File: src/rtl/cpu_clk_pkg.sv
// Shared constants for the CPU clock controller: FSM state encodings and
// the default debounce length.
package cpu_clk_pkg;

  localparam logic [1:0] ST_STOP = 2'b00;
  localparam logic [1:0] ST_RUN  = 2'b01;
  localparam logic [1:0] ST_STEP = 2'b10;
  localparam logic [1:0] ST_HALT = 2'b11;

  // 10 ms at 50 MHz
  localparam int DEBOUNCE_DEFAULT = 500000;

  // States in which a var_clock tick is allowed to become a CPU enable.
  function automatic logic en_state(input logic [1:0] st, input logic run_sw);
    return ((st == ST_RUN) && run_sw) || (st == ST_STEP);
  endfunction

endpackage

File: src/rtl/cpu_clk_ctrl_btn_debounce.sv
// Step push-button conditioner: 2-flop synchronizer, consecutive-cycle
// debounce of the level, and a one-cycle pulse on each accepted press.
module btn_debounce
  import cpu_clk_pkg::*;
#(
  parameter int DEBOUNCE_CYCLES = DEBOUNCE_DEFAULT
) (
  input  logic clock_50MHz,
  input  logic reset,
  input  logic btn_in,
  output logic level,
  output logic press
);

  localparam int CW = $clog2(DEBOUNCE_CYCLES + 1);
  localparam logic [CW-1:0] TC = CW'(DEBOUNCE_CYCLES - 1);

  logic [1:0]    sync;
  logic [CW-1:0] cnt;

  always_ff @(posedge clock_50MHz) begin
    if (reset) begin
      sync  <= 2'b00;
      cnt   <= '0;
      level <= 1'b0;
      press <= 1'b0;
    end else begin
      sync  <= {sync[0], btn_in};
      press <= 1'b0;
      // any cycle where the input agrees with the accepted level restarts the count
      if (sync[1] == level) begin
        cnt <= '0;
      end else if (cnt == TC) begin
        cnt   <= '0;
        level <= sync[1];
        press <= sync[1];
      end else begin
        cnt <= cnt + CW'(1);
      end
    end
  end

endmodule

File: src/rtl/cpu_clk_ctrl.sv
// CPU clock controller: turns the variable divider clock into single-cycle
// enables for the CPU, with free-run, single-step and halt modes.
//
// state | meaning
// STOP  | idle, waiting for run_sw or a step press
// RUN   | every var_clock tick issues cpu_en
// STEP  | next var_clock tick issues one cpu_en, then back to STOP
// HALT  | CPU executed HLT; wait for halt_req=0 and run_sw=0
module cpu_clk_ctrl
  import cpu_clk_pkg::*;
#(
  parameter int DEBOUNCE_CYCLES = DEBOUNCE_DEFAULT,
  parameter int CNT_W           = 16
) (
  input  logic             clock_50MHz,
  input  logic             reset,
  input  logic             var_clock,
  input  logic             run_sw,
  input  logic             step_btn,
  input  logic             halt_req,
  output logic             cpu_en,
  output logic [1:0]       state,
  output logic [CNT_W-1:0] cycle_count
);

  logic [2:0] vc_sync;
  logic [2:0] vc_vld;
  logic       tick;
  logic       btn_level;
  logic       press_raw;
  logic       btn_press;
  logic [1:0] state_q;
  logic [1:0] state_nxt;
  logic       en_nxt;

  btn_debounce #(
    .DEBOUNCE_CYCLES(DEBOUNCE_CYCLES)
  ) u_deb (
    .clock_50MHz(clock_50MHz),
    .reset      (reset),
    .btn_in     (step_btn),
    .level      (btn_level),
    .press      (press_raw)
  );

  assign btn_press = press_raw & btn_level;

  // vc_vld marks which synchronizer stages hold post-reset samples, so a
  // var_clock held high through reset cannot fake a rising edge.
  always_ff @(posedge clock_50MHz) begin
    if (reset) begin
      vc_sync <= 3'b000;
      vc_vld  <= 3'b000;
    end else begin
      vc_sync <= {vc_sync[1:0], var_clock};
      vc_vld  <= {vc_vld[1:0], 1'b1};
    end
  end

  assign tick = vc_sync[1] & ~vc_sync[2] & vc_vld[2];

  always_comb begin
    state_nxt = state_q;
    case (state_q)
      ST_STOP: begin
        if (halt_req)       state_nxt = ST_HALT;
        else if (run_sw)    state_nxt = ST_RUN;
        else if (btn_press) state_nxt = ST_STEP;
      end
      ST_RUN: begin
        if (halt_req)       state_nxt = ST_HALT;
        else if (!run_sw)   state_nxt = ST_STOP;
      end
      ST_STEP: begin
        if (halt_req)       state_nxt = ST_HALT;
        else if (tick)      state_nxt = ST_STOP;
      end
      default: begin
        if (!halt_req && !run_sw) state_nxt = ST_STOP;
      end
    endcase
  end

  // a tick on the RUN->STOP cycle is dropped, hence run_sw in en_state
  assign en_nxt = tick & ~halt_req & en_state(state_q, run_sw);

  always_ff @(posedge clock_50MHz) begin
    if (reset) begin
      state_q     <= ST_STOP;
      cpu_en      <= 1'b0;
      cycle_count <= '0;
    end else begin
      state_q <= state_nxt;
      cpu_en  <= en_nxt;
      if (cpu_en) cycle_count <= cycle_count + CNT_W'(1);
    end
  end

  assign state = state_q;

endmodule
File: config.mk
export PLATFORM = asap7
export DESIGN_NAME = cpu_clk_ctrl
export DESIGN_NICKNAME = d
export VERILOG_FILES = /design/src/rtl/cpu_clk_pkg.sv /design/src/rtl/cpu_clk_ctrl_btn_debounce.sv /design/src/rtl/cpu_clk_ctrl.sv
export SDC_FILE = /design/constraint.sdc
export NUM_CORES = 1
export LEC_CHECK = 0
export ABC_AREA = 1
export BUFFER_PORTS_ARGS = -buffer_cell BUFx2_ASAP7_75t_R
export CORE_ASPECT_RATIO = 1.25
export CORE_MARGIN = 1.2
export CORE_UTILIZATION = 29
export CORNER = BC
export CTS_BUF_LIST = BUFx4_ASAP7_75t_R
export CTS_CLUSTER_SIZE = 16
export DETAILED_ROUTE_END_ITERATION = 10
export PLACE_DENSITY = 0.43
export SETUP_SLACK_MARGIN = 5.0
export SLEW_MARGIN = 10
export SYNTH_ARGS = -nofsm -noshare
export SYNTH_HDL_FRONTEND = slang
export SYNTH_SLANG_ARGS = --single-unit
export TNS_END_PERCENT = 10
File: constraint.sdc
# times in ps, capacitances in fF
create_clock -name clock_50MHz -period 210 [get_ports clock_50MHz]
set_input_delay 21 -clock clock_50MHz [delete_from_list [all_inputs] [get_ports clock_50MHz]]
set_output_delay 21 -clock clock_50MHz [all_outputs]
set_load 1 [all_outputs]
Word-level counts from Yosys, hierarchy flattened
Cells that the tools add are included.
{"block": "word_totals", "reg_bits": 48, "output_inout_bits": 19, "word_cells": 49}
{"block": "classes", "add_sub_neg": 2, "n_eq_ne": 7, "mux": 10, "bitwise": 9, "n_reduce_logical": 11}
{"operator": "19-bit by 1-bit adder with 19-bit output (second input constant)", "n": 1}
{"operator": "19-bit equality test (second input constant)", "n": 1}
{"operator": "16-bit by 1-bit adder with 16-bit output (second input constant)", "n": 1}
{"operator": "2-bit 2-to-1 mux", "n": 8}
{"operator": "3-bit inequality test (second input constant)", "n": 2}
{"operator": "2-bit one-hot mux with 3 select lines", "n": 1}
{"operator": "3-bit OR reduction", "n": 2}
{"operator": "1-bit bitwise AND", "n": 5}
{"operator": "4-bit inequality test (second input constant)", "n": 1}
{"operator": "1-bit NOT", "n": 4}
{"operator": "4-bit AND reduction", "n": 1}
{"operator": "4-bit nonzero test", "n": 1}
{"operator": "2-bit by 1-bit equality test with 1-bit output (second input constant)", "n": 1}
{"operator": "2-bit equality test (second input constant)", "n": 1}
{"operator": "1-bit logical AND", "n": 2}
{"operator": "1-bit logical NOT", "n": 2}
{"operator": "2-bit logical NOT", "n": 1}
{"operator": "2-bit AND reduction", "n": 1}
{"operator": "1-bit equality test", "n": 1}
{"operator": "1-bit logical OR", "n": 1}
{"operator": "1-bit 2-to-1 mux", "n": 1}

Longest topological paths before layout
Gate-level depths: netlist of run 1.
{"block": "logic_depth", "word_depth": 6, "ltp_mapped": 9, "depth_no_buf": 9}

Modules after synthesis
Synthesis of run 1 repeated with hierarchy kept, for this count alone.
{"block": "hier_totals", "hier_cells": 319, "hier_area_um2": 40.780}
{"module": "btn_debounce", "instances": 1, "cells_per_inst": 152, "area_per_inst_um2": 20.470, "seq_area_each_um2": 6.707}
{"module": "cpu_clk_ctrl", "instances": 1, "cells_per_inst": 167, "area_per_inst_um2": 20.310, "seq_area_each_um2": 7.290}

Worst setup path before layout of run 1
Ideal clock, no wire load.
{"block": "synth_timing", "path_type": "reg2reg", "startpoint": "register u_deb.cnt[0]", "endpoint": "register u_deb.cnt[9]", "setup_ps": 15.1, "arrival_time_ps": 161.5, "path_slack_ps": 33.3, "stages_incl_launch_ff": 8, "n_path_buf": 1, "period_less_slack_ps": 176.7, "cell_sequence": "DFFHQNx1 NOR2x2 AND2x4 INVx4 NOR3x1 AOI21x1 BUFx6f AND3x4"}
{"block": "synth_between", "elab_chain_len": 2}
{"item": "start: declaration", "line": "cpu_clk_ctrl_btn_debounce.sv:19", "source": "logic [CW-1:0] cnt;"}
{"item": "start signal: assignment", "line": "cpu_clk_ctrl_btn_debounce.sv:38", "source": "cnt <= cnt + CW'(1);"}
{"item": "parallel branches: the longest is 2 deep, another holds 19-bit by 1-bit adder with 19-bit output"}
Parallel ways; which one is timed is not known.
A chain may end at the register's enable or synchronous reset.

Worst setup path after layout of run 1
{"block": "layout_timing", "startpoint": "register u_deb.cnt[0]", "endpoint": "register u_deb.cnt[6]"}
Same word-level chain as after synthesis.

==> results.toml, run 1 <==
[place]
dp.cells = 387
gp_congestion = 0.502
dpl.hpwl_um = 435
dp_slack_ps = 23.7
placed_area_um2 = 39.5
numPortBuffers = 24

[clocking]
postCtsSetupRepairBufs = 0
ctsResizeCount = 0
cts_sinks = 48
h-tree-depth = 2
cts_root_buf = "BUFx4"
cts_hold_buf = 5
clk_latency_ps = 44
clk_path_buf_depth = 2
path_clk_slew_ps = 23
numCtsBuffers = 5
cts_tree = "done"

[global_route]
grt_max_degree = 17
grt.total_usage_pct = 4.13
grt_pass1_vias = 2157
grt_first_pass_wirelength_um = 956
gr-total-overflow = 0

[route]
routed_wl_um = 563
viasPerCell = 5.29
dr_total_vias = 2117
drt_iter0_drc = 22
wire_per_inst_um = 1.41
firstDrtPassIters = 2
ant_nets = 0
drc = 0

[floorplanning]
die-height_um = 14.7
fp.coreArea_um2 = 119
placementRows = 45
die_w_um = 12.3
io_pins = 25
initial_core_util_pct = 29.7
dieArea_um2 = 180

[power_and_ir_drop]
p_leak_nw = 23.4
ir_drop_mv = 3.48
p_per_area_nw_per_um2 = 14500

[synthesis]
yosysUniqueCellTypes = 31
synth_top_cell_area_share_pct = 39.7
yosysTopAreaCell = "DFFHQNx1"
ys.flop_type = "DFFHQNx1"
yosysWarningCount = 1
synthTopCellsByCount = "DFFHQNx1 (48), INVx1 (43), NOR2x1 (38), NAND2x1 (31)"
synth_most_common_cell = "DFFHQNx1"
syn_nets = 280
ys_ff_latch = 48
syn_inst = 274
synth_async_sr_flop_share_pct = 0
yosys-top-cells-area = "DFFHQNx1 (40%), NOR2x1 (9.4%), NAND2x1 (7.7%), INVx1 (5.3%), AOI21x1 (4.3%)"
ys_seq_area_share_pct = 39.7
syn_area_um2 = 35.2
avgSynthCellArea_um2 = 0.129

[finish]
syn_to_final_growth_pct = 15.4
final_area_um2 = 40.6
drive_gt1_share_pct = 27.7
nets = 315
diodes = 0
nFillCells = 601
final_cells = 400

[setup_path]
critPathKind = "register to register"
critPathLaunchType = "register"
worst-endpoint-arrival_ps = 221
required_ps = 249
worstPathMaxFanout = 8
endpoint_kind = "register"
r2r_slack_ps = 28

[timing]
drv_slew = 0
finalSetupViolCount = 0
finClkSkew_ps = 2.79
worst_slew_pin_slew_ps = 85.6
hold_ws_ps = 4.38
finalSetupTns_ps = 0
slew_headroom_pct = 73.2
hold_viol = 0
fin_crit_sh_pct = 86.7
clock.fmax_mhz = 5490
fin_crit_ps = 182
setup_slack_ps = 28.0
grt_setup_unrepaired = "false"

[run]
max_cap_violations = 0

[worst_hold_path]
hp-class = "input port to register"

[outcome]
status = "finished clean"
worst max-delay path, stage by stage, from the launching register on:
cell and delay (ps):
DFFHQNx1 50, NOR2x2 17, AND2x4 21, INVx4 9, NOR3x1 12, AOI21x1 20, BUFx3 24, AND3x4 21
worst paths after layout:
check | end | start | cells after the start
worst max register to register | u_deb.cnt[6]$_SDFF_PP0_ | u_deb.cnt[0]$_SDFF_PP0_ | 7
worst min register to register | u_deb.sync[1]$_SDFF_PP0_ | u_deb.sync[0]$_SDFF_PP0_ | 1
worst max-delay path | u_deb.cnt[6]$_SDFF_PP0_ | u_deb.cnt[0]$_SDFF_PP0_ | 7
worst min-delay path | cycle_count[5]$_SDFFE_PP0P_ | reset | 3
layer usage:
metal | share of wire, % | vias to the layer above | GRT usage [%] | wire length [µm]
M3 | 50 | 44 | 8.34 | 284
M1 | - | 930 | - | -
M7 | 0 | - | 0 | 0
M2 | 42 | 1124 | 8.63 | 234
M6 | 0 | 0 | 0 | 0
M5 | 2.7 | 0 | 1.40 | 15
M4 | 5.0 | 19 | 1.70 | 28
cell type report:
type	count	area (µm²)	area share (%)
Multi-Input combinational cell	174	18.6	45.8
Clock buffer	5	0.510	1.26
Sequential cell	48	14.0	34.4
Inverter	48	2.23	5.49
Timing Repair Buffer	32	2.38	5.85
Tap cell	90	2.62	6.46
Clock inverter	3	0.277	0.681
layout by cell type, fill, tap and decap left out, drive strengths merged:
master,Yosys,final
BUF,4,37
OR3,1,1
XNOR2,2,2
NOR2,42,42
AOI211,1,1
INV,48,51
OA21,6,6
AND4,4,4
OA211,1,1
OR4,3,3
AND3,20,20
XOR2,2,2
OR5,1,1
DFFHQN,48,48
NAND2,32,32
NOR3,2,2
OAI21,12,12
AOI21,13,13
AO21,9,9
AND2,12,12
OR2,3,3
NAND3,8,8
state kept, by name, indices dropped and copies added, names as in the netlist:
register / count
cpu_en: 1
vc_sync: 3
u_deb.level: 1
u_deb.cnt: 19
u_deb.sync: 2
cycle_count: 16
state: 2
vc_vld: 3
u_deb.press: 1
per-stage QoR:
step	power, mW	util, %
6_report	0.591	34.2
5_1_grt	0.610	34.2
4_1_cts	0.599	34.2
3_5_place_dp	0.407	33.3
3_3_place_gp	0.407	33.3
2_1_floorplan	0.399	-
where the power goes:
part	internal, mW	switching, mW
combinational	0.0185	0.0253
clock	0.0681	0.129
sequential	0.347	0.00378
total	0.433	0.158
logic make-up (layout without fill, tap and decap cells):
family	count (synthesis)	after routing	share of synthesized area [%]
DFF	48	48	39.7
buffers and inverters	52	88	7.37
AOI/OAI and AO/OA	42	42	13.1
xor gates and xnor gates	4	4	1.82
and+or+nand+nor	128	128	38.0
(Power assumes the default switching activity.)
==> run 2, diff against run 1 <==
--- a/config.mk
+++ b/config.mk
@@ -5,7 +5,6 @@
 export SDC_FILE = /design/constraint.sdc
 export NUM_CORES = 1
 export LEC_CHECK = 0
-export ABC_AREA = 1
 export BUFFER_PORTS_ARGS = -buffer_cell BUFx2_ASAP7_75t_R
 export CORE_ASPECT_RATIO = 1.25
 export CORE_MARGIN = 1.2
@@ -19,5 +18,7 @@
 export SLEW_MARGIN = 10
 export SYNTH_ARGS = -nofsm -noshare
 export SYNTH_HDL_FRONTEND = slang
+export SYNTH_HIERARCHICAL = 1
+export SYNTH_MINIMUM_KEEP_SIZE = 0
 export SYNTH_SLANG_ARGS = --single-unit
 export TNS_END_PERCENT = 10
==> run 2 against run 1 <==
Sequential power is essentially flat. Clock power fell by 6%. Die area decreased by 7.8%. Largest cell class unchanged. Largest power group unchanged.
==> results.toml, run 2 <==
[outcome]
status = "finished clean"

[timing]
grt_setup_unrepaired = "false"
finClkSkew_ps = 2.55
finalSetupViolCount = 0
slew_headroom_pct = 66.5
finalSetupTns_ps = 0
drv_slew = 0
setup_slack_ps = 23.3
worst_slew_pin_slew_ps = 107
clock.fmax_mhz = 5360
hold_viol = 0
fin_crit_ps = 187
fin_crit_sh_pct = 88.9

[floorplanning]
io_pins = 25
initial_core_util_pct = 30.3
die-height_um = 14.1
placementRows = 42
fp.coreArea_um2 = 105
dieArea_um2 = 166
die_w_um = 11.8

[synthesis]
synth_async_sr_flop_share_pct = 0
yosysWarningCount = 33
synth_compound_area_share_pct = 12.7
yosysUniqueCellTypes = 36
syn_inst = 230
synth_xor_area_share_pct = 3.61
synth-simple-area-share_pct = 32.2
syn_area_um2 = 31.9
syn_nets = 236
synth_most_common_cell = "DFFHQNx1"
synthAdderAreaFrac_pct = 0
ys_seq_area_share_pct = 43.9
avgSynthCellArea_um2 = 0.139
ys.flop_type = "DFFHQNx1"
ys_ff_latch = 48
yosys-top-cells-area = "DFFHQNx1 (44%), OR3x1 (5.5%), OAI21x1 (4.8%), INVx1 (4.1%), NOR2x1 (3.8%)"
synthTopCellsByCount = "DFFHQNx1 (48), INVx1 (30), OR3x1 (20), NOR2x1 (14), OAI21x1 (13)"
yosysTopAreaCell = "DFFHQNx1"
synth_top_cell_area_share_pct = 43.9
synth_comb_area_leader = "simple AND/OR/NAND/NOR gates"

[power_and_ir_drop]
p_leak_nw = 21.0
seq_power_share_pct = 62.6
power_frac_comb_pct = 3.9
ir_drop_mv = 5.17
power.internal_mw = 0.428
p_sw_share_pct = 22.9
p_per_area_nw_per_um2 = 15100
p_switching_mw = 0.127
clkPwrFrac_pct = 33.5

[finish]
final_util_pct = 34.8
drive_gt1_share_pct = 32.2
final_cell_mix = "DFFHQNx1 (48), INVx1 (30), BUFx2 (29), OR3x1 (20), NOR2x1 (14)"
diodes = 0
syn_to_final_growth_pct = 15.1
final_common_cell = "DFFHQNx1"
reg_top3 = "u_deb/cnt (19), cycle_count (16)"
regMostFlops = "u_deb/cnt"
nets = 269
largest_register_ffs = 19

[setup_path]
critPathLaunchType = "register"
worst-endpoint-arrival_ps = 223
endpoint_kind = "register"
worstPathMaxFanout = 10
r2r_slack_ps = 23
reg2reg_to = "u_deb/cnt[12]$_SDFF_PP0_"
reg2regPathDepth = 4
required_ps = 246
critPathKind = "register to register"
regToRegStartpoint = "u_deb/cnt[6]$_SDFF_PP0_"
crit_end = "u_deb/cnt[12]$_SDFF_PP0_"
crit_path_start = "u_deb/cnt[6]$_SDFF_PP0_"

[clocking]
cts_root_buf = "BUFx4"
clk_path_buf_depth = 2
cts_hold_buf = 5
ctsResizeCount = 0
path_clk_slew_ps = 21
h-tree-depth = 2
cts_sinks = 48
numCtsBuffers = 5
postCtsSetupRepairBufs = 0
cts_tree = "done"
clk_latency_ps = 43

[route]
drt_iter0_drc = 33
drc = 0
ant_nets = 0
wl_m4_um = 29
routed_wl_um = 523
wire_per_inst_um = 1.50
dr_total_vias = 1955
viasPerCell = 5.62
wl_m3_um = 251
wl_m2_um = 226
firstDrtPassIters = 3

[place]
dp_slack_ps = 18.2
gp_congestion = 0.485
dpl.hpwl_um = 384
numPortBuffers = 24

[global_route]
grt_pass1_vias = 1915
grt.total_usage_pct = 3.97
gr-total-overflow = 0
grt_first_pass_wirelength_um = 866
grt_max_degree = 21

[run]
max_cap_violations = 0

[worst_hold_path]
hp-class = "input port to register"
-- run 2: how the worst min path moves through the flow --
stage	startpoint	to	slack (ps)	cells past startpoint
after floorplan	reset	u_deb/sync[1]$_SDFF_PP0_	16	1
after global placement	vc_vld[0]$_DFF_P_	vc_vld[1]$_SDFF_PP0_	33	1
after detailed placement	vc_vld[0]$_DFF_P_	vc_vld[1]$_SDFF_PP0_	33	1
after CTS	reset	vc_vld[1]$_SDFF_PP0_	2	3
after global routing	reset	vc_vld[2]$_SDFF_PP0_	2	3
final	reset	u_deb/sync[1]$_SDFF_PP0_	2	3
-- run 2: metal layers --
| layer | vias to the layer above | share of wire, % | global-route usage [%] |
|---|---|---|---|
| M7 | - | 0 | 0 |
| M4 | 15 | 5.5 | 1.41 |
| M5 | 0 | 2.9 | 1.19 |
| M3 | 55 | 48 | 8.07 |
| M6 | 0 | 0 | 0 |
| M1 | 854 | - | - |
| M2 | 1031 | 43 | 8.67 |
-- run 2: logic make-up after synthesis --
family / after synthesis
AND/OR/NAND/NOR: 104
flip-flops: 48
buffers and inverters: 40
XOR/XNOR: 7
AO/OA/AOI/OAI: 31
-- run 2: area by class of cell --
| type | count | area, µm² |
|---|---|---|
| clock inverters | 2 | 0.131 |
| inverters | 30 | 1.31 |
| fillers | 528 | 68.6 |
| well taps | 84 | 2.45 |
| multi-input cells | 142 | 15.5 |
| repair buffers | 36 | 2.73 |
| clock buffers | 6 | 0.612 |
| flip-flops and latches | 48 | 14.0 |
-- run 2: power by group through the flow --
stage               registers, mW  logic (mW)  clock network (mW)
floorplan                   0.362      0.0140                   0
global placement            0.362      0.0199                   0
detailed placement          0.362      0.0199                   0
CTS                         0.348      0.0219               0.192
global route                0.348      0.0230               0.201
finish                      0.348      0.0216               0.186
-- run 2: metrics by stage --
step	cells	instance area, µm²	hold WS (ps)	total power [mW]
CTS	348	36.7	2.07	0.562
global route	348	36.7	2.02	0.572
floorplan	230	31.9	16.2	0.376
global placement	335	35.6	32.9	0.382
finish	348	36.7	2.06	0.555
detailed placement	335	35.6	33.0	0.382
-- run 2: worst max-delay path: stages (launching register included) --
cell and delay, ps:
DFFHQNx1 49, OR4x2 41, OR3x1 46, OAI21x1 15, AND4x2 26
==> run 3, diff against run 2 <==
--- a/config.mk
+++ b/config.mk
@@ -18,7 +18,5 @@
 export SLEW_MARGIN = 10
 export SYNTH_ARGS = -nofsm -noshare
 export SYNTH_HDL_FRONTEND = slang
-export SYNTH_HIERARCHICAL = 1
-export SYNTH_MINIMUM_KEEP_SIZE = 0
 export SYNTH_SLANG_ARGS = --single-unit
 export TNS_END_PERCENT = 10
==> run 3 against run 2 <==
Clock skew is 0.056 ps higher. Count of clock-buffer cells in the layout is 1 lower. First-iteration DRC count is 18% higher. Combinational power is 27% higher. Power is 0.72% higher. Core utilization is 2.7 points higher. Global-route usage is 0.12 points lower. Fmax is 7.4% lower. Final cell count is 0.29% higher. Largest cell class is now flip-flops and latches.
==> results.toml, run 3 <==
[outcome]
status = "finished clean"

[floorplanning]
dieArea_um2 = 154
io_pins = 25
die_w_um = 11.3
fp.coreArea_um2 = 95.6
placementRows = 40
die-height_um = 13.6
initial_core_util_pct = 30.2

[worst_hold_path]
hp-class = "input port to register"

[global_route]
grt_pass1_vias = 1775
grt_max_degree = 20
grt_first_pass_wirelength_um = 761
grt.total_usage_pct = 3.85
gr-total-overflow = 0

[synthesis]
ys_seq_area_share_pct = 48.4
yosys-top-cells-area = "DFFHQNx1 (48%), AND3x1 (7.9%), NAND2x1 (6.7%), INVx1 (4.2%), AND2x2 (3.6%)"
yosysWarningCount = 1
synth_comb_area_leader = "simple AND/OR/NAND/NOR gates"
synthTopCellsByCount = "DFFHQNx1 (48), INVx1 (28), AND3x1 (26), NAND2x1 (22), AND2x2 (12)"
avgSynthCellArea_um2 = 0.136
synthAdderAreaFrac_pct = 0
syn_nets = 219
syn_area_um2 = 28.9
synth_async_sr_flop_share_pct = 0
synth_compound_area_share_pct = 5.25
yosysUniqueCellTypes = 28
syn_inst = 213
synth_most_common_cell = "DFFHQNx1"
ys_ff_latch = 48
ys.flop_type = "DFFHQNx1"
yosysTopAreaCell = "DFFHQNx1"
synth-simple-area-share_pct = 35.1
synth_top_cell_area_share_pct = 48.4
synth_xor_area_share_pct = 5.65

[finish]
nets = 274
regMostFlops = "u_deb.cnt"
syn_to_final_growth_pct = 24.1
seqCellArea_um2 = 14.0
largest_register_ffs = 19
final_common_cell = "DFFHQNx1"
drive_gt1_share_pct = 37.9
reg_top3 = "u_deb.cnt (19), cycle_count (16)"
final_util_pct = 37.5
final_cells = 349
final_cell_mix = "DFFHQNx1 (48), BUFx2 (31), INVx1 (28), AND3x1 (26), NAND2x1 (22)"
nFillCells = 486
diodes = 0
multiInputGateArea_um2 = 13.3

[place]
dpl.hpwl_um = 333
numPortBuffers = 24
gp_congestion = 0.496
dp.cells = 332

[timing]
hold_viol = 0
finClkSkew_ps = 2.61
hold_ws_ps = 3.38
clock.fmax_mhz = 4960
finalSetupTns_ps = 0
drv_slew = 0
worst_slew_pin_slew_ps = 40.2
finalSetupViolCount = 0
fin_crit_sh_pct = 96.0
slew_headroom_pct = 87.4
grt_setup_unrepaired = "true"
fin_crit_ps = 202

[power_and_ir_drop]
ir_drop_mv = 5.19
p_leak_nw = 23.7
power_mw = 0.559
p_per_area_nw_per_um2 = 15600

[clocking]
cts_tree = "done"
h-tree-depth = 2
path_clk_slew_ps = 21
clk_path_buf_depth = 2
clk_latency_ps = 43
cts_sinks = 48
cts_root_buf = "BUFx4"
ctsResizeCount = 0
numCtsBuffers = 5

[setup_path]
critPathLaunchType = "register"
required_ps = 246
worst-endpoint-arrival_ps = 238
critPathKind = "register to register"
endpoint_kind = "register"
worstPathMaxFanout = 4

[route]
wire_per_inst_um = 1.29
firstDrtPassIters = 3
ant_nets = 0
routed_wl_um = 449
dr_total_vias = 1828
drt_iter0_drc = 39
drc = 0
viasPerCell = 5.24

[run]
max_cap_violations = 0
[run 3: changes by cell type after synthesis, moves of 4 or more]
cell,before,now
NOR2x1,14,6
AND2x2,6,12
AND4x1,9,4
OA211x2,5,1
OR3x1,20,10
NOR3x1,5,1
OAI21x1,13,7
BUFx6f,5,0
AND3x1,9,26
NAND2x1,10,22
OR5x1,2,6
[run 3: layout make-up]
type / count / share of cell area (%)
clock buffer: 5 / 1.42
multi-input combinational: 132 / 37.0
clock inverter: 3 / 0.610
tap: 80 / 6.50
inverter: 28 / 3.41
sequential: 48 / 39.0
timing repair buffer: 53 / 12.0
[run 3: cell families (layout without fill, tap and decap cells)]
| kind of cell | Yosys count | after routing |
|---|---|---|
| AO/OA/AOI/OAI | 14 | 14 |
| XOR/XNOR | 10 | 10 |
| AND/OR/NAND/NOR | 108 | 108 |
| flip-flops | 48 | 48 |
| buffers and inverters | 33 | 89 |
[run 3: metal layers]
| layer | vias up | wire length [µm] | track usage, % |
|---|---|---|---|
| M7 | - | 0 | 0 |
| M6 | 0 | 0 | 0 |
| M5 | 0 | 20 | 1.87 |
| M4 | 16 | 25 | 1.39 |
| M3 | 52 | 206 | 7.13 |
| M2 | 952 | 198 | 8.58 |
| M1 | 808 | - | - |
[run 3: worst max-delay path: stages (launching register included)]
cell	delay [ps]
DFFHQNx1	41
OR5x2	41
OR4x1	33
OR5x1	37
XOR2x2	28
AND2x2	14
[run 3: timing repair]
action | in CTS | in global routing
hold buffers | 7 | 0
hold endpoints to repair | 7 | 0
pin swaps | 1 | 3
setup buffers | 0 | 2
endpoints found under the setup margin | 2 | 6
[run 3: final timing paths]
| check | startpoint | to | slack [ps] | cells past startpoint |
|---|---|---|---|---|
| worst max-delay path | u_deb.cnt[4]$_SDFF_PP0_ | u_deb.cnt[16]$_SDFF_PP0_ | 8 | 5 |
| worst min-delay path | run_sw | state[0]$_SDFFE_PP0P_ | 3 | 3 |
| worst max register to register | u_deb.cnt[4]$_SDFF_PP0_ | u_deb.cnt[16]$_SDFF_PP0_ | 8 | 5 |
| worst min register to register | u_deb.sync[0]$_SDFF_PP0_ | u_deb.sync[1]$_SDFF_PP0_ | 31 | 1 |
[run 3: metrics by stage]
step | cell area, µm² | setup WS, ps
floorplan | 28.9 | -15.8
global placement | 34.5 | 1.81
detailed placement | 34.5 | -0.634
CTS | 35.7 | 3.45
global route | 35.9 | 3.26
finish | 35.9 | 8.33
[run 3: power by group]
part,total [mW],internal [mW],switching (mW)
sequential,0.349,0.345,0.00352
clock,0.183,0.0648,0.118
combinational,0.0275,0.0145,0.0130
